==> src/rtl/icache_pkg.sv <==
// rtl/icache_pkg.sv - shared constants and refill state encoding for the I-cache refill engine
package icache_pkg;

  localparam int LINE_W     = 256;
  localparam int BEAT_W     = 32;
  localparam int BEATS      = LINE_W / BEAT_W;
  localparam int OFFSET_W   = 5;
  localparam int WORD_IDX_W = 3;

  typedef enum logic [2:0] {
    IDLE,
    REQ,
    BEAT,
    FILL,
    DONE,
    ERR
  } refill_state_e;

endpackage

==> src/rtl/icache_line_assembler.sv <==
// rtl/icache_line_assembler.sv - shifts memory beats into a line and forwards the critical word
module icache_line_assembler #(
  parameter int LINE_W = 256,
  parameter int BEAT_W = 32,
  parameter int IDX_W  = $clog2(LINE_W / BEAT_W)
) (
  input  logic              clk,
  input  logic              rst,
  input  logic              start_i,
  input  logic              beat_fire_i,
  input  logic              beat_err_i,
  input  logic [IDX_W-1:0]  beat_idx_i,
  input  logic [BEAT_W-1:0] beat_data_i,
  input  logic [IDX_W-1:0]  crit_idx_i,
  output logic [LINE_W-1:0] line_o,
  output logic              crit_valid_o,
  output logic [BEAT_W-1:0] crit_word_o
);
  import icache_pkg::*;

  localparam int NBEATS = LINE_W / BEAT_W;

  logic [LINE_W-1:0] line_q, line_d;
  logic              crit_done_q, crit_done_d;
  logic              crit_valid_q, crit_valid_d;
  logic [BEAT_W-1:0] crit_word_q, crit_word_d;
  logic              crit_hit;

  // A poisoned beat never counts as the critical word; fetch must not see bad data.
  assign crit_hit = beat_fire_i && !beat_err_i && !crit_done_q && (beat_idx_i == crit_idx_i);

  // Decode the beat index into its word slot; untouched slots keep their old contents.
  always_comb begin
    line_d = line_q;
    for (int k = 0; k < NBEATS; k++) begin
      if (beat_fire_i && (beat_idx_i == IDX_W'(k))) begin
        line_d[k*BEAT_W +: BEAT_W] = beat_data_i;
      end
    end
  end

  // Critical-word forwarding fires once per refill, the cycle after its beat lands.
  always_comb begin
    crit_valid_d = crit_hit;
    crit_word_d  = crit_hit ? beat_data_i : crit_word_q;
    crit_done_d  = crit_done_q;
    if (start_i) begin
      crit_done_d = 1'b0;
    end else if (crit_hit) begin
      crit_done_d = 1'b1;
    end
  end

  // Line and critical-word registers.
  always_ff @(posedge clk) begin
    if (rst) begin
      line_q       <= '0;
      crit_done_q  <= 1'b0;
      crit_valid_q <= 1'b0;
      crit_word_q  <= '0;
    end else begin
      line_q       <= line_d;
      crit_done_q  <= crit_done_d;
      crit_valid_q <= crit_valid_d;
      crit_word_q  <= crit_word_d;
    end
  end

  assign line_o       = line_q;
  assign crit_valid_o = crit_valid_q;
  assign crit_word_o  = crit_word_q;

endmodule

==> src/rtl/icache_line_refill.sv <==
// rtl/icache_line_refill.sv - I-cache miss refill engine: burst read, line assembly, line store write
module icache_line_refill #(
  parameter int ADDR_W = 32,
  parameter int LINE_W = 256,
  parameter int BEAT_W = 32
) (
  input  logic              clk,
  input  logic              rst,
  input  logic              miss_valid,
  input  logic [ADDR_W-1:0] miss_addr,
  output logic              miss_ready,
  output logic              mem_req_valid,
  input  logic              mem_req_ready,
  output logic [ADDR_W-1:0] mem_req_addr,
  output logic [3:0]        mem_req_len,
  input  logic              mem_rdata_valid,
  input  logic [BEAT_W-1:0] mem_rdata,
  input  logic              mem_rdata_last,
  input  logic              mem_rdata_err,
  output logic              mem_rdata_ready,
  output logic              line_enable,
  output logic              line_read,
  output logic              line_compare,
  output logic [ADDR_W-1:0] line_address,
  output logic [LINE_W-1:0] line_data,
  output logic              crit_valid,
  output logic [BEAT_W-1:0] crit_word,
  output logic              refill_done,
  output logic              refill_err,
  output logic              busy
);
  import icache_pkg::*;

  localparam int               NBEATS   = LINE_W / BEAT_W;
  localparam int               IDX_W    = $clog2(NBEATS);
  localparam int               TAG_W    = ADDR_W - OFFSET_W;
  localparam logic [IDX_W-1:0] LAST_IDX = IDX_W'(NBEATS - 1);

  refill_state_e     state_q, state_d;
  logic [TAG_W-1:0]  line_addr_q, line_addr_d;
  logic [IDX_W-1:0]  crit_idx_q, crit_idx_d;
  logic [IDX_W-1:0]  beat_cnt_q, beat_cnt_d;
  logic              miss_take;
  logic              beat_fire;
  logic              unused_miss_addr;

  // Byte-within-word bits only matter to the fetch stage, not to the refill.
  assign unused_miss_addr = ^miss_addr[OFFSET_W-IDX_W-1:0];

  assign miss_take = (state_q == IDLE) && miss_valid;
  assign beat_fire = (state_q == BEAT) && mem_rdata_valid;

  // Next-state and handshake outputs; idle defaults keep the line store in read mode.
  always_comb begin
    state_d         = state_q;
    miss_ready      = 1'b0;
    mem_req_valid   = 1'b0;
    mem_rdata_ready = 1'b0;
    line_enable     = 1'b0;
    line_read       = 1'b1;
    refill_done     = 1'b0;
    refill_err      = 1'b0;
    busy            = 1'b1;
    case (state_q)
      IDLE: begin
        miss_ready = 1'b1;
        busy       = 1'b0;
        if (miss_valid) state_d = REQ;
      end
      REQ: begin
        mem_req_valid = 1'b1;
        if (mem_req_ready) state_d = BEAT;
      end
      BEAT: begin
        mem_rdata_ready = 1'b1;
        if (mem_rdata_valid) begin
          if (mem_rdata_err) begin
            state_d = ERR;
          end else if (beat_cnt_q == LAST_IDX) begin
            state_d = mem_rdata_last ? FILL : ERR;
          end else if (mem_rdata_last) begin
            state_d = ERR;
          end
        end
      end
      FILL: begin
        line_enable = 1'b1;
        line_read   = 1'b0;
        state_d     = DONE;
      end
      DONE: begin
        refill_done = 1'b1;
        state_d     = IDLE;
      end
      ERR: begin
        refill_err = 1'b1;
        state_d    = IDLE;
      end
      default: state_d = IDLE;
    endcase
  end

  // Latch the request on acceptance and count beats as they land.
  always_comb begin
    line_addr_d = line_addr_q;
    crit_idx_d  = crit_idx_q;
    beat_cnt_d  = beat_cnt_q;
    if (miss_take) begin
      line_addr_d = miss_addr[ADDR_W-1:OFFSET_W];
      crit_idx_d  = miss_addr[OFFSET_W-1:OFFSET_W-IDX_W];
      beat_cnt_d  = '0;
    end else if (beat_fire) begin
      beat_cnt_d = beat_cnt_q + IDX_W'(1);
    end
  end

  // State and request registers.
  always_ff @(posedge clk) begin
    if (rst) begin
      state_q     <= IDLE;
      line_addr_q <= '0;
      crit_idx_q  <= '0;
      beat_cnt_q  <= '0;
    end else begin
      state_q     <= state_d;
      line_addr_q <= line_addr_d;
      crit_idx_q  <= crit_idx_d;
      beat_cnt_q  <= beat_cnt_d;
    end
  end

  icache_line_assembler #(
    .LINE_W (LINE_W),
    .BEAT_W (BEAT_W),
    .IDX_W  (IDX_W)
  ) u_assembler (
    .clk          (clk),
    .rst          (rst),
    .start_i      (miss_take),
    .beat_fire_i  (beat_fire),
    .beat_err_i   (mem_rdata_err),
    .beat_idx_i   (beat_cnt_q),
    .beat_data_i  (mem_rdata),
    .crit_idx_i   (crit_idx_q),
    .line_o       (line_data),
    .crit_valid_o (crit_valid),
    .crit_word_o  (crit_word)
  );

  assign mem_req_addr = {line_addr_q, {OFFSET_W{1'b0}}};
  assign mem_req_len  = 4'(NBEATS - 1);
  assign line_address = {line_addr_q, {OFFSET_W{1'b0}}};
  assign line_compare = 1'b0;

endmodule

==> config.mk <==
export PLATFORM = ihp-sg13g2
export DESIGN_NAME = icache_line_refill
export DESIGN_NICKNAME = d
export VERILOG_FILES = /design/src/rtl/icache_pkg.sv /design/src/rtl/icache_line_assembler.sv /design/src/rtl/icache_line_refill.sv
export SDC_FILE = /design/constraint.sdc
export NUM_CORES = 1
export LEC_CHECK = 0
export BUFFER_PORTS_ARGS = -buffer_cell sg13g2_buf_2
export CAP_MARGIN = 30
export CORE_ASPECT_RATIO = 1.5
export CORE_MARGIN = 25
export CORE_UTILIZATION = 35
export DETAILED_ROUTE_END_ITERATION = 8
export PLACE_DENSITY = 0.59
export SLEW_MARGIN = 20
export SYNTH_ARGS = -nofsm -noshare
export SYNTH_HDL_FRONTEND = slang
export SYNTH_HIERARCHICAL = 1
export SYNTH_SLANG_ARGS = --single-unit
==> constraint.sdc <==
create_clock -name clk -period 1.4 [get_ports clk]
set_input_delay 0.14 -clock clk [delete_from_list [all_inputs] [get_ports clk]]
set_output_delay 0.14 -clock clk [all_outputs]
set_load 0.02 [all_outputs]
==> summary.md, run 1 <==
| Metric | Value |
|---|---|
| Clk root buf | `buf_16` |
| Proportion of netlist area held by the largest area contributor | `59.47%` |
| YS warnings | `4` |
| Place WS | `-7.659 ps` |
| Fin. max-slew vios | `0` |
| Power, Total | `22.50 mW` |
| Taps Inserted | `0` |
| Reg-to-reg endpoint | `u_assembler/line_o[212]$_SDFFE_PP0P_` |
| Distinct cells, synth | `33` |
| Number of max-cap violations | `0` |
| I/O Buffers | `419` |
| Initial core utilization | `35.38%` |
| Largest delay contributor family on the critical path | `simple AND/OR/NAND/NOR gates` |
| Die Span Y | `389.2 µm` |
| RD Place Congestion | `0.5948` |
| Final WL | `74,420 µm` |
| Reg2reg start | `state_q[2]$_SDFFE_PP0P_` |
| Endpoints failing setup | `0` |
| Outcome | `finished, final reports clean` |
| CTS Buf Count | `50` |
| Reg2Reg Setup Slack | `80 ps` |
| Clock slew at reported path FFs | `20 ps` |
| Number of core rows | `89` |
| Vias in the first global route | `13.31k` |
| Clk_skew | `7.813 ps` |
| Min-delay worst type | `input pin to register` |
| Die Width | `276.2 µm` |
| Worst slew pin tran | `265.1 ps` |
| DR vias/cell | `5.135` |
| Critical Path Source Type | `register` |
| Max-fanout violation count | `0` |
| Post-DP HPWL | `59,820 µm` |
| Crit path largest cell delay | `180 ps` |
| Largest net degree at the start of global routing | `9` |
| Largest cells by area after synthesis | `dfrbpq_1, nand2_1, a21oi_1` |
| Worst Hold End | `line_addr_q[15]$_SDFFE_PP0P_` |
| Routed WL per cell | `30.87 µm` |
| Clock sink count | `326` |
| Syn Inst Count | `1,542` |
| Diode count | `0` |
| Fillers | `4,511` |
| CORE AREA | `75,900 µm²` |
| Cell Area, Synth | `26,850 µm²` |
| Syn Area/Cell | `17.41 µm²` |
| Crit-path cells | `nor2_2 > and3_2 > buf_8 > nand2_2 > nor2_2 > buf_8 > buf_2 > nand2_1 > a21oi_1` |
| First-pass GRT wire length | `107,600 µm` |
| Crit path time final | `1322 ps` |
| Worst Path Arrival | `1470 ps` |
| Drt initial violations | `485` |
| Clk buf depth | `3` |
| Drt first pass iters | `5` |
| Crit path buf inv count | `3` |
| Hold Path Depth | `3` |
| Number of antenna violations at the first check in global routing | `0` |
| Io pins | `437` |
| Pleak | `2690 nW` |
| PD cells | `623.0 nW/µm²` |
| Post-synthesis register bit count | `326` |
| Nets | `2,476` |
| Peak VDD IR | `17.92 mV` |
| Final Hold Fails | `0` |
| Crit share post-route | `94.42%` |
| Layout cell share with drive strength beyond 1 | `24.47%` |
| Routed vias | `12.38k` |
| Crit Path Class | `register to register` |
| GR Util All Layers | `8.951%` |
| Skew-Pair Late Insertion Delay | `280 ps` |
| Post-synthesis sequential area ratio | `59.47%` |
| Post-route ant nets | `0` |
| Htree depth | `3` |
| Die area | `107,500 µm²` |
| Hold_ws | `42.05 ps` |
| Area leader, netlist | `dfrbpq_1` |
| Peak Freq | `756.5 MHz` |
| Gr ovfl total | `0` |
| Setup ws final | `78.10 ps` |
| CP Capture Type | `register` |
| Critical-path maximum fanout | `8` |
| Final routed DRC violation total | `0` |
| Max stage delay cell, worst path | `dfrbpq_1` |
| WP data required | `1550 ps` |
| Syn-to-layout area delta | `34.47%` |
| CTS tree | `done` |
| CP Depth | `9` |
| Hold Startpoint | `miss_addr[20]` |
| Slew HR | `89.43%` |
| Reg2Reg Depth | `9` |
-- cell type report --
cell class	count	area (µm²)	area share, %
clock buffer	57	2586	7.160
timing repair buffer	658	6392	17.70
clock inverter	1	7.258	0.02010
inverter	7	43.55	0.1206
tie	341	2475	6.854
multi-input combinational	1021	8637	23.92
sequential	326	15970	44.23
-- state kept, by name (all words and copies together) (netlist names) --
signal                    count
u_assembler/line_o          256
u_assembler/crit_word_o      32
line_addr_q                  27
beat_cnt_q                    3
crit_idx_q                    3
state_q                       3
u_assembler/crit_done_q       1
u_assembler/crit_valid_o      1
-- per-stage QoR --
stage / utilization [%] / setup TNS [ps] / std cells / area (µm²)
4_1_cts: 47.44 / 0 / 2406 / 36010
2_1_floorplan: - / 0 / 1880 / 29310
5_1_grt: 47.58 / -17.43 / 2411 / 36110
3_3_place_gp: 43.78 / 0 / 2335 / 33230
6_report: 47.58 / 0 / 2411 / 36110
3_5_place_dp: 43.81 / -7.659 / 2338 / 33250
-- kinds of logic (layout without fill, tap and decap cells) --
group / count (synthesis) / after routing / share of synthesized area (%)
compound gates: 292 / 292 / 9.892
xor+xnor: 6 / 6 / 0.3243
buf+inv: 192 / 723 / 8.338
flops: 326 / 326 / 59.47
mux: 32 / 32 / 2.162
other cells: 3 / 341 / 0.08108
simple gates: 691 / 691 / 19.73
-- where the power goes --
part           total, mW  switching, mW  internal [mW]
Clock               8.83           2.92           5.92
Sequential          12.8         0.0369           12.7
Combinational      0.892          0.604          0.287
Total               22.5           3.56           18.9
-- Yosys cell counts, drive strengths merged --
cell type and count:
a21oi 289, dfrbpq 326, buf 185, xnor2 4
a221oi 1, nor2b 68, tiehi 2, nand4 3
nor2 11, nand3b 1, and3 4, or2 11
nand2b 4, nand2 576, a22oi 1, xor2 2
mux2 32, and2 5, nor3 6, and4 1
or3 1, tielo 1, o21ai 1, inv 7
-- repair_timing --
action | 4_1_cts | 5_1_grt
gates resized for setup | 0 | 13
hold endpoints to repair | 10 | 1
endpoints found under the setup margin | 0 | 164
hold buffers | 10 | 1
setup buffers | 0 | 4
-- tightest hold or removal path, delay by kind of cell --
kind,cells,cell delay [ps]
AND/OR/NAND/NOR,1,30
buffers and inverters,1,60
AO/OA/AOI/OAI,1,50
-- worst max path at each step --
| stage | slack, ps | end | start |
|---|---|---|---|
| 3_5_place_dp | -8 | u_assembler/line_o[128]$_SDFFE_PP0P_ | state_q[2]$_SDFFE_PP0P_ |
| 2_1_floorplan | 100 | u_assembler/crit_word_o[10]$_SDFFE_PP0P_ | state_q[0]$_SDFFE_PP0P_ |
| 3_3_place_gp | 1 | u_assembler/line_o[128]$_SDFFE_PP0P_ | state_q[2]$_SDFFE_PP0P_ |
| 5_1_grt | -8 | u_assembler/line_o[219]$_SDFFE_PP0P_ | state_q[2]$_SDFFE_PP0P_ |
| 4_1_cts | 6 | u_assembler/line_o[135]$_SDFFE_PP0P_ | state_q[2]$_SDFFE_PP0P_ |
| 6_report | 80 | u_assembler/line_o[212]$_SDFFE_PP0P_ | state_q[2]$_SDFFE_PP0P_ |
-- placed cells by master (no fill, tap or decap), types with 2 or more instances in the layout --
cell | synthesis | routed
nand2_1 | 572 | 572
buf_2 | 48 | 454
tiehi | 2 | 329
dfrbpq_1 | 326 | 326
a21oi_1 | 289 | 288
buf_1 | 83 | 135
nor2b_1 | 68 | 67
buf_16 | 3 | 57
mux2_1 | 32 | 32
buf_8 | 31 | 30
buf_4 | 20 | 28
tielo | 1 | 12
or2_1 | 11 | 11
dlygate4sd3_1 | 0 | 11
nor2_2 | 8 | 8
inv_1 | 6 | 6
and2_1 | 5 | 5
nor3_1 | 5 | 5
nand2_2 | 4 | 4
xnor2_1 | 4 | 4
and3_1 | 4 | 3
nand4_1 | 3 | 3
nor2_1 | 3 | 3
nand2b_2 | 2 | 3
xor2_1 | 2 | 2
-- metal layers --
layer	track usage, %	wire (µm)
Metal2	20.68	37710
Metal3	15.55	36200
Metal4	0	494
Metal5	0	13
Power figures use the tool's default switching activity.
==> inputs of run 2 (changes only) <==
--- a/config.mk
+++ b/config.mk
@@ -11,8 +11,8 @@
 export CORE_MARGIN = 25
 export CORE_UTILIZATION = 35
 export DETAILED_ROUTE_END_ITERATION = 8
-export PLACE_DENSITY = 0.59
-export SLEW_MARGIN = 20
+export PLACE_DENSITY = 0.56
+export SLEW_MARGIN = 10
 export SYNTH_ARGS = -nofsm -noshare
 export SYNTH_HDL_FRONTEND = slang
 export SYNTH_HIERARCHICAL = 1
==> constraint.sdc (replaced) <==
create_clock -name clk -period 1.5 [get_ports clk]
set_input_delay 0.15 -clock clk [delete_from_list [all_inputs] [get_ports clk]]
set_output_delay 0.15 -clock clk [all_outputs]
set_load 0.02 [all_outputs]
==> summary.md, run 2 (synthesis results as in run 1) <==
| Metric | Value |
|---|---|
| Reg2Reg Depth | `9` |
| Hold_ws | `43.28 ps` |
| Syn-to-layout area delta | `33.07%` |
| Crit path largest cell delay | `220 ps` |
| Peak VDD IR | `10.84 mV` |
| Peak Freq | `715.9 MHz` |
| Crit-path cells | `nor2_2 > and3_2 > nand2_2 > buf_4 > or2_1 > buf_4 > buf_2 > nand2_1 > a21oi_1` |
| Vias in the first global route | `13.24k` |
| Register area | `15,970 µm²` |
| Routed WL per cell | `31.25 µm` |
| Clock slew at reported path FFs | `20 ps` |
| Worst Path Arrival | `1550 ps` |
| Critical-path maximum fanout | `8` |
| RSZ-0062 raised after global routing | `false` |
| Setup Total Neg Slack | `0 ps` |
| Number of core rows | `89` |
| Multi-input combinational cell area | `8644 µm²` |
| End-of-flow core utilization | `47.08%` |
| Post-route ant nets | `0` |
| Die area | `107,500 µm²` |
| Layout cell share with drive strength beyond 1 | `23.80%` |
| Clock sink count | `326` |
| Crit share post-route | `93.13%` |
| First-pass GRT wire length | `107,400 µm` |
| Die Span Y | `389.2 µm` |
| Max-fanout violation count | `0` |
| Number of max-cap violations | `0` |
| CORE AREA | `75,900 µm²` |
| Largest net degree at the start of global routing | `9` |
| Worst Setup EP | `u_assembler/line_o[171]$_SDFFE_PP0P_` |
| Endpoints failing setup | `0` |
| Clk_skew | `6.837 ps` |
| Routed vias | `12.32k` |
| Crit path time final | `1397 ps` |
| Max reg flops | `256` |
| Final Hold Fails | `0` |
| GR Util All Layers | `8.975%` |
| CTS Buf Count | `50` |
| Most frequent cells in the layout | `nand2_1, buf_2, tiehi` |
| Max stage delay cell, worst path | `dfrbpq_1` |
| Reg2reg start | `state_q[2]$_SDFFE_PP0P_` |
| Htree depth | `3` |
| Fillers | `4,546` |
| Critical Path Source Type | `register` |
| Post-DP HPWL | `60,120 µm` |
| DR vias/cell | `5.143` |
| Reg-to-reg endpoint | `u_assembler/line_o[171]$_SDFFE_PP0P_` |
| CTS tree | `done` |
| Taps Inserted | `0` |
| Fin. max-slew vios | `0` |
| Commonest non-fill, non-tap cell in the layout | `nand2_1` |
| Number of antenna violations at the first check in global routing | `0` |
| Worst setup startpoint | `state_q[2]$_SDFFE_PP0P_` |
| Outcome | `finished, final reports clean` |
| CP Capture Type | `register` |
| Initial core utilization | `35.38%` |
| Clk root buf | `buf_16` |
| Clk buf depth | `3` |
| WP data required | `1650 ps` |
| RD Place Congestion | `0.6052` |
| Io pins | `437` |
| Reg2Reg Setup Slack | `100 ps` |
| Min-delay worst type | `input pin to register` |
| Pleak | `2700 nW` |
| Final routed DRC violation total | `0` |
| Slew HR | `88.15%` |
| Nets | `2,460` |
| Crit Path Class | `register to register` |
| Drt initial violations | `422` |
| Worst slew pin tran | `297.0 ps` |
| Drt first pass iters | `5` |
| Skew-Pair Late Insertion Delay | `280 ps` |
| Cell mode on critical path | `buf_4` |
| Die Width | `276.2 µm` |
| Gr ovfl total | `0` |
| PD cells | `588.7 nW/µm²` |
| I/O Buffers | `419` |
| Final WL | `74,840 µm` |
| Diode count | `0` |
run 2: worst max-delay path, delay by kind of cell (launching register included):
kind                   cells  cell delay [ps]
AOI/OAI and AO/OA          1               70
DFF                        1              220
and+or+nand+nor            5              600
buffers and inverters      3              380
run 2: power breakdown:
| group | switching, mW | internal, mW | total (mW) |
|---|---|---|---|
| sequential | 0.0373 | 11.9 | 11.9 |
| combinational | 0.565 | 0.252 | 0.817 |
| clock | 2.78 | 5.52 | 8.30 |
| total | 3.38 | 17.7 | 21.0 |
run 2: final cells by class:
class,count,area share (%)
flip-flops and latches,326,44.69
tie cells,341,6.926
repair buffers,642,16.82
clock inverters,1,0.02031
inverters,7,0.1219
multi-input cells,1021,24.19
clock buffers,57,7.235
run 2: worst min path at each step:
stage / from / end / slack, ps / cells after the start
3_5_place_dp: u_assembler/line_o[153]$_SDFFE_PP0P_ / u_assembler/line_o[153]$_SDFFE_PP0P_ / 290 / 2
5_1_grt: miss_addr[15] / line_addr_q[10]$_SDFFE_PP0P_ / 2 / 3
6_report: miss_addr[19] / line_addr_q[14]$_SDFFE_PP0P_ / 40 / 3
3_3_place_gp: u_assembler/line_o[153]$_SDFFE_PP0P_ / u_assembler/line_o[153]$_SDFFE_PP0P_ / 280 / 2
2_1_floorplan: miss_addr[2] / crit_idx_q[0]$_SDFFE_PP0P_ / 260 / 2
4_1_cts: miss_addr[23] / line_addr_q[18]$_SDFFE_PP0P_ / 0.3 / 3
run 2: through the flow:
| step | setup slack (ps) | total power [mW] | cell area [µm²] | cells |
|---|---|---|---|---|
| after floorplan | 204.7 | 12.51 | 29310 | 1880 |
| final | 103.1 | 21.04 | 35730 | 2395 |
| after detailed placement | 22.05 | 12.81 | 32950 | 2327 |
| after CTS | 40.41 | 21.11 | 35630 | 2390 |
| after global routing | 24.91 | 21.54 | 35730 | 2395 |
| after global placement | 31.08 | 12.80 | 32950 | 2327 |
run 2: routing by layer:
metal   wire length [µm]  vias up  GRT usage (%)
Metal1                 -     6521              -
Metal2             36250     5704          19.88
Metal3             38090       92          16.26
Metal4               497        0        0.02752
Metal5                 0        -              0
run 2: repair_timing:
action	CTS	global route
setup buffers	0	3
resized for setup	0	9
hold buffers	5	2
hold endpoints to repair	5	2
endpoints found under the setup margin	0	83
==> inputs of run 3 (changes only) <==
--- a/config.mk
+++ b/config.mk
@@ -7,11 +7,12 @@
 export LEC_CHECK = 0
 export BUFFER_PORTS_ARGS = -buffer_cell sg13g2_buf_2
 export CAP_MARGIN = 30
-export CORE_ASPECT_RATIO = 1.5
+export CELL_PAD_IN_SITES_DETAIL_PLACEMENT = 1
+export CELL_PAD_IN_SITES_GLOBAL_PLACEMENT = 2
 export CORE_MARGIN = 25
 export CORE_UTILIZATION = 35
 export DETAILED_ROUTE_END_ITERATION = 8
-export PLACE_DENSITY = 0.56
+export PLACE_DENSITY = 0.82
 export SLEW_MARGIN = 10
 export SYNTH_ARGS = -nofsm -noshare
 export SYNTH_HDL_FRONTEND = slang
==> summary.md, run 3 (synthesis results as in run 1) <==
| Metric | Value |
|---|---|
| Outcome | `finished, final reports clean` |
| Clk pwr share | `37.8%` |
| Clk buf depth | `3` |
| Drt first pass iters | `4` |
| NetSw | `3.341 mW` |
| Initial core utilization | `35.69%` |
| Crit share post-route | `91.76%` |
| Crit-path cells | `nor2_2 > and3_2 > inv_1 > nor3_2 > and4_1 > buf_8 > buf_4 > mux2_1` |
| Crit path largest cell delay | `200 ps` |
| Peak VDD IR | `18.71 mV` |
| Largest net degree at the start of global routing | `9` |
| Logic pwr share | `4.4%` |
| Sw Share | `16.22%` |
| First-pass GRT wire length | `114,700 µm` |
| Critical-path maximum fanout | `8` |
| Register area | `15,970 µm²` |
| Slew HR | `86.93%` |
| Diode count | `0` |
| Commonest non-fill, non-tap cell in the layout | `nand2_1` |
| Largest delay contributor family on the critical path | `simple AND/OR/NAND/NOR gates` |
| Syn-to-layout area delta | `34.70%` |
| Post-DP HPWL | `63,680 µm` |
| Clk root buf | `buf_8` |
| Final routed DRC violation total | `0` |
| Htree depth | `3` |
| Clock sink count | `326` |
| Drt initial violations | `553` |
| Max stage delay cell, worst path | `and4_1` |
| Worst Path Arrival | `1590 ps` |
| WL Metal4 | `763 µm` |
| Skew-Pair Late Insertion Delay | `340 ps` |
| Fillers | `5,186` |
| CORE AREA | `75,250 µm²` |
| Io pins | `437` |
| Max reg flops | `256` |
| Crit Path Class | `register to register` |
| RD Place Congestion | `0.5718` |
| Die area | `106,900 µm²` |
| I/O Buffers | `419` |
| DR vias/cell | `5.153` |
| Taps Inserted | `0` |
| Number of core rows | `72` |
| Most frequent cells in the layout | `nand2_1, buf_2, tiehi` |
| Final Hold Fails | `0` |
| CTS Buf Count | `50` |
| Final WL | `79,760 µm` |
| Clock slew at reported path FFs | `30 ps` |
| Nets | `2,501` |
| Min-delay worst type | `input pin to register` |
| Gr ovfl total | `0` |
| RSZ-0062 raised after global routing | `false` |
| Crit path buf inv count | `3` |
| Die Span Y | `327.0 µm` |
| Multi-input combinational cell area | `8635 µm²` |
| Routed vias | `12.55k` |
| Number of antenna violations at the first check in global routing | `0` |
| Number of max-cap violations | `0` |
| Crit path time final | `1376 ps` |
| Placed insts | `2,326` |
| Fin. max-slew vios | `0` |
| Routed Metal3 length | `36,500 µm` |
| Worst slew pin tran | `327.8 ps` |
| Part of the power in registers | `57.8%` |
| Pleak | `2422 nW` |
| Power Internal | `17.25 mW` |
| Routed WL per cell | `32.74 µm` |
| Endpoints failing setup | `0` |
| Hold_ws | `46.29 ps` |
| DRT Metal2 WL | `42,500 µm` |
| Peak Freq | `726.6 MHz` |
| Layout Cells excl Fill | `2,436` |
| Layout cell share with drive strength beyond 1 | `22.91%` |
| Die Width | `327.0 µm` |
| PD cells | `569.5 nW/µm²` |
| WP data required | `1720 ps` |
| CTS tree | `done` |
| GR Util All Layers | `9.538%` |
| Critical Path Source Type | `register` |
| Clk_skew | `12.15 ps` |
| Setup Total Neg Slack | `0 ps` |
| Vias in the first global route | `13.94k` |
| Post-route ant nets | `0` |
| CP Capture Type | `register` |
| Max-fanout violation count | `0` |
==> run 3: cell types whose count changed in the layout (fill, tap and decap cells not counted), moves of 4 or more <==
| cell | before | now |
|---|---|---|
| buf_1 | 146 | 154 |
| buf_16 | 57 | 48 |
| buf_2 | 454 | 444 |
| buf_4 | 12 | 16 |
| buf_8 | 23 | 29 |
| dlygate4sd3_1 | 7 | 49 |
==> run 3: final cells by class <==
type	count	share of cell area, %
clock buffers	57	6.606
clock inverters	1	0.02007
inverters	7	0.1204
multi-input cells	1021	23.87
flip-flops and latches	326	44.15
tie cells	341	6.842
repair buffers	683	18.38
==> run 3: final timing paths <==
kind                                   startpoint                                       end  slack, ps  depth (start not counted)
max                       state_q[2]$_SDFFE_PP0P_  u_assembler/crit_word_o[16]$_SDFFE_PP0P_        120                          8
min                                 mem_rdata[14]      u_assembler/line_o[238]$_SDFFE_PP0P_         50                          3
max reg2reg               state_q[2]$_SDFFE_PP0P_  u_assembler/crit_word_o[16]$_SDFFE_PP0P_        120                          8
min reg2reg  u_assembler/line_o[209]$_SDFFE_PP0P_      u_assembler/line_o[209]$_SDFFE_PP0P_        300                          2
==> run 3: worst reg2reg max path, stage by stage (launching register included) <==
cell and delay [ps]:
dfrbpq_1 180, nor2_2 60, and3_2 190, inv_1 60, nor3_2 100, and4_1 200
buf_8 120, buf_4 140, mux2_1 190
==> run 3: power groups by stage <==
stage	Clock, mW	Combinational, mW	Sequential, mW
detailed placement	0	0.807	12.0
global route	8.19	1.00	11.9
global placement	0	0.796	12.0
finish	7.78	0.902	11.9
CTS	7.85	0.887	11.9
floorplan	0	0.463	12.0
==> run 3: repair_timing <==
| action | 4_1_cts | 5_1_grt |
|---|---|---|
| setup buffers | 3 | 0 |
| setup endpoints to repair | 3 | 82 |
| gates resized for setup | 0 | 10 |
| hold endpoints to repair | 58 | 2 |
| pin swaps | 0 | 0 |
| hold buffers | 47 | 2 |
| gates cloned | 0 | 0 |
==> run 3: routing by layer <==
metal | part of all wire (%) | up-vias | track usage [%]
Metal1 | - | 6597 | -
Metal2 | 53 | 5887 | 22.92
Metal3 | 46 | 68 | 15.74
Metal4 | 0.96 | 0 | 0.1775
Metal5 | 0 | - | 0
==> run 3: metrics by stage <==
stage | power (mW) | util [%] | setup slack (ps) | instance area, µm²
after floorplan | 12.51 | - | 204.7 | 29310
after global placement | 12.81 | 43.73 | 52.88 | 32900
after detailed placement | 12.82 | 43.73 | 5.407 | 32900
after CTS | 20.65 | 47.98 | 3.353 | 36100
after global routing | 21.11 | 48.07 | 0.4992 | 36170
final | 20.60 | 48.07 | 123.7 | 36170
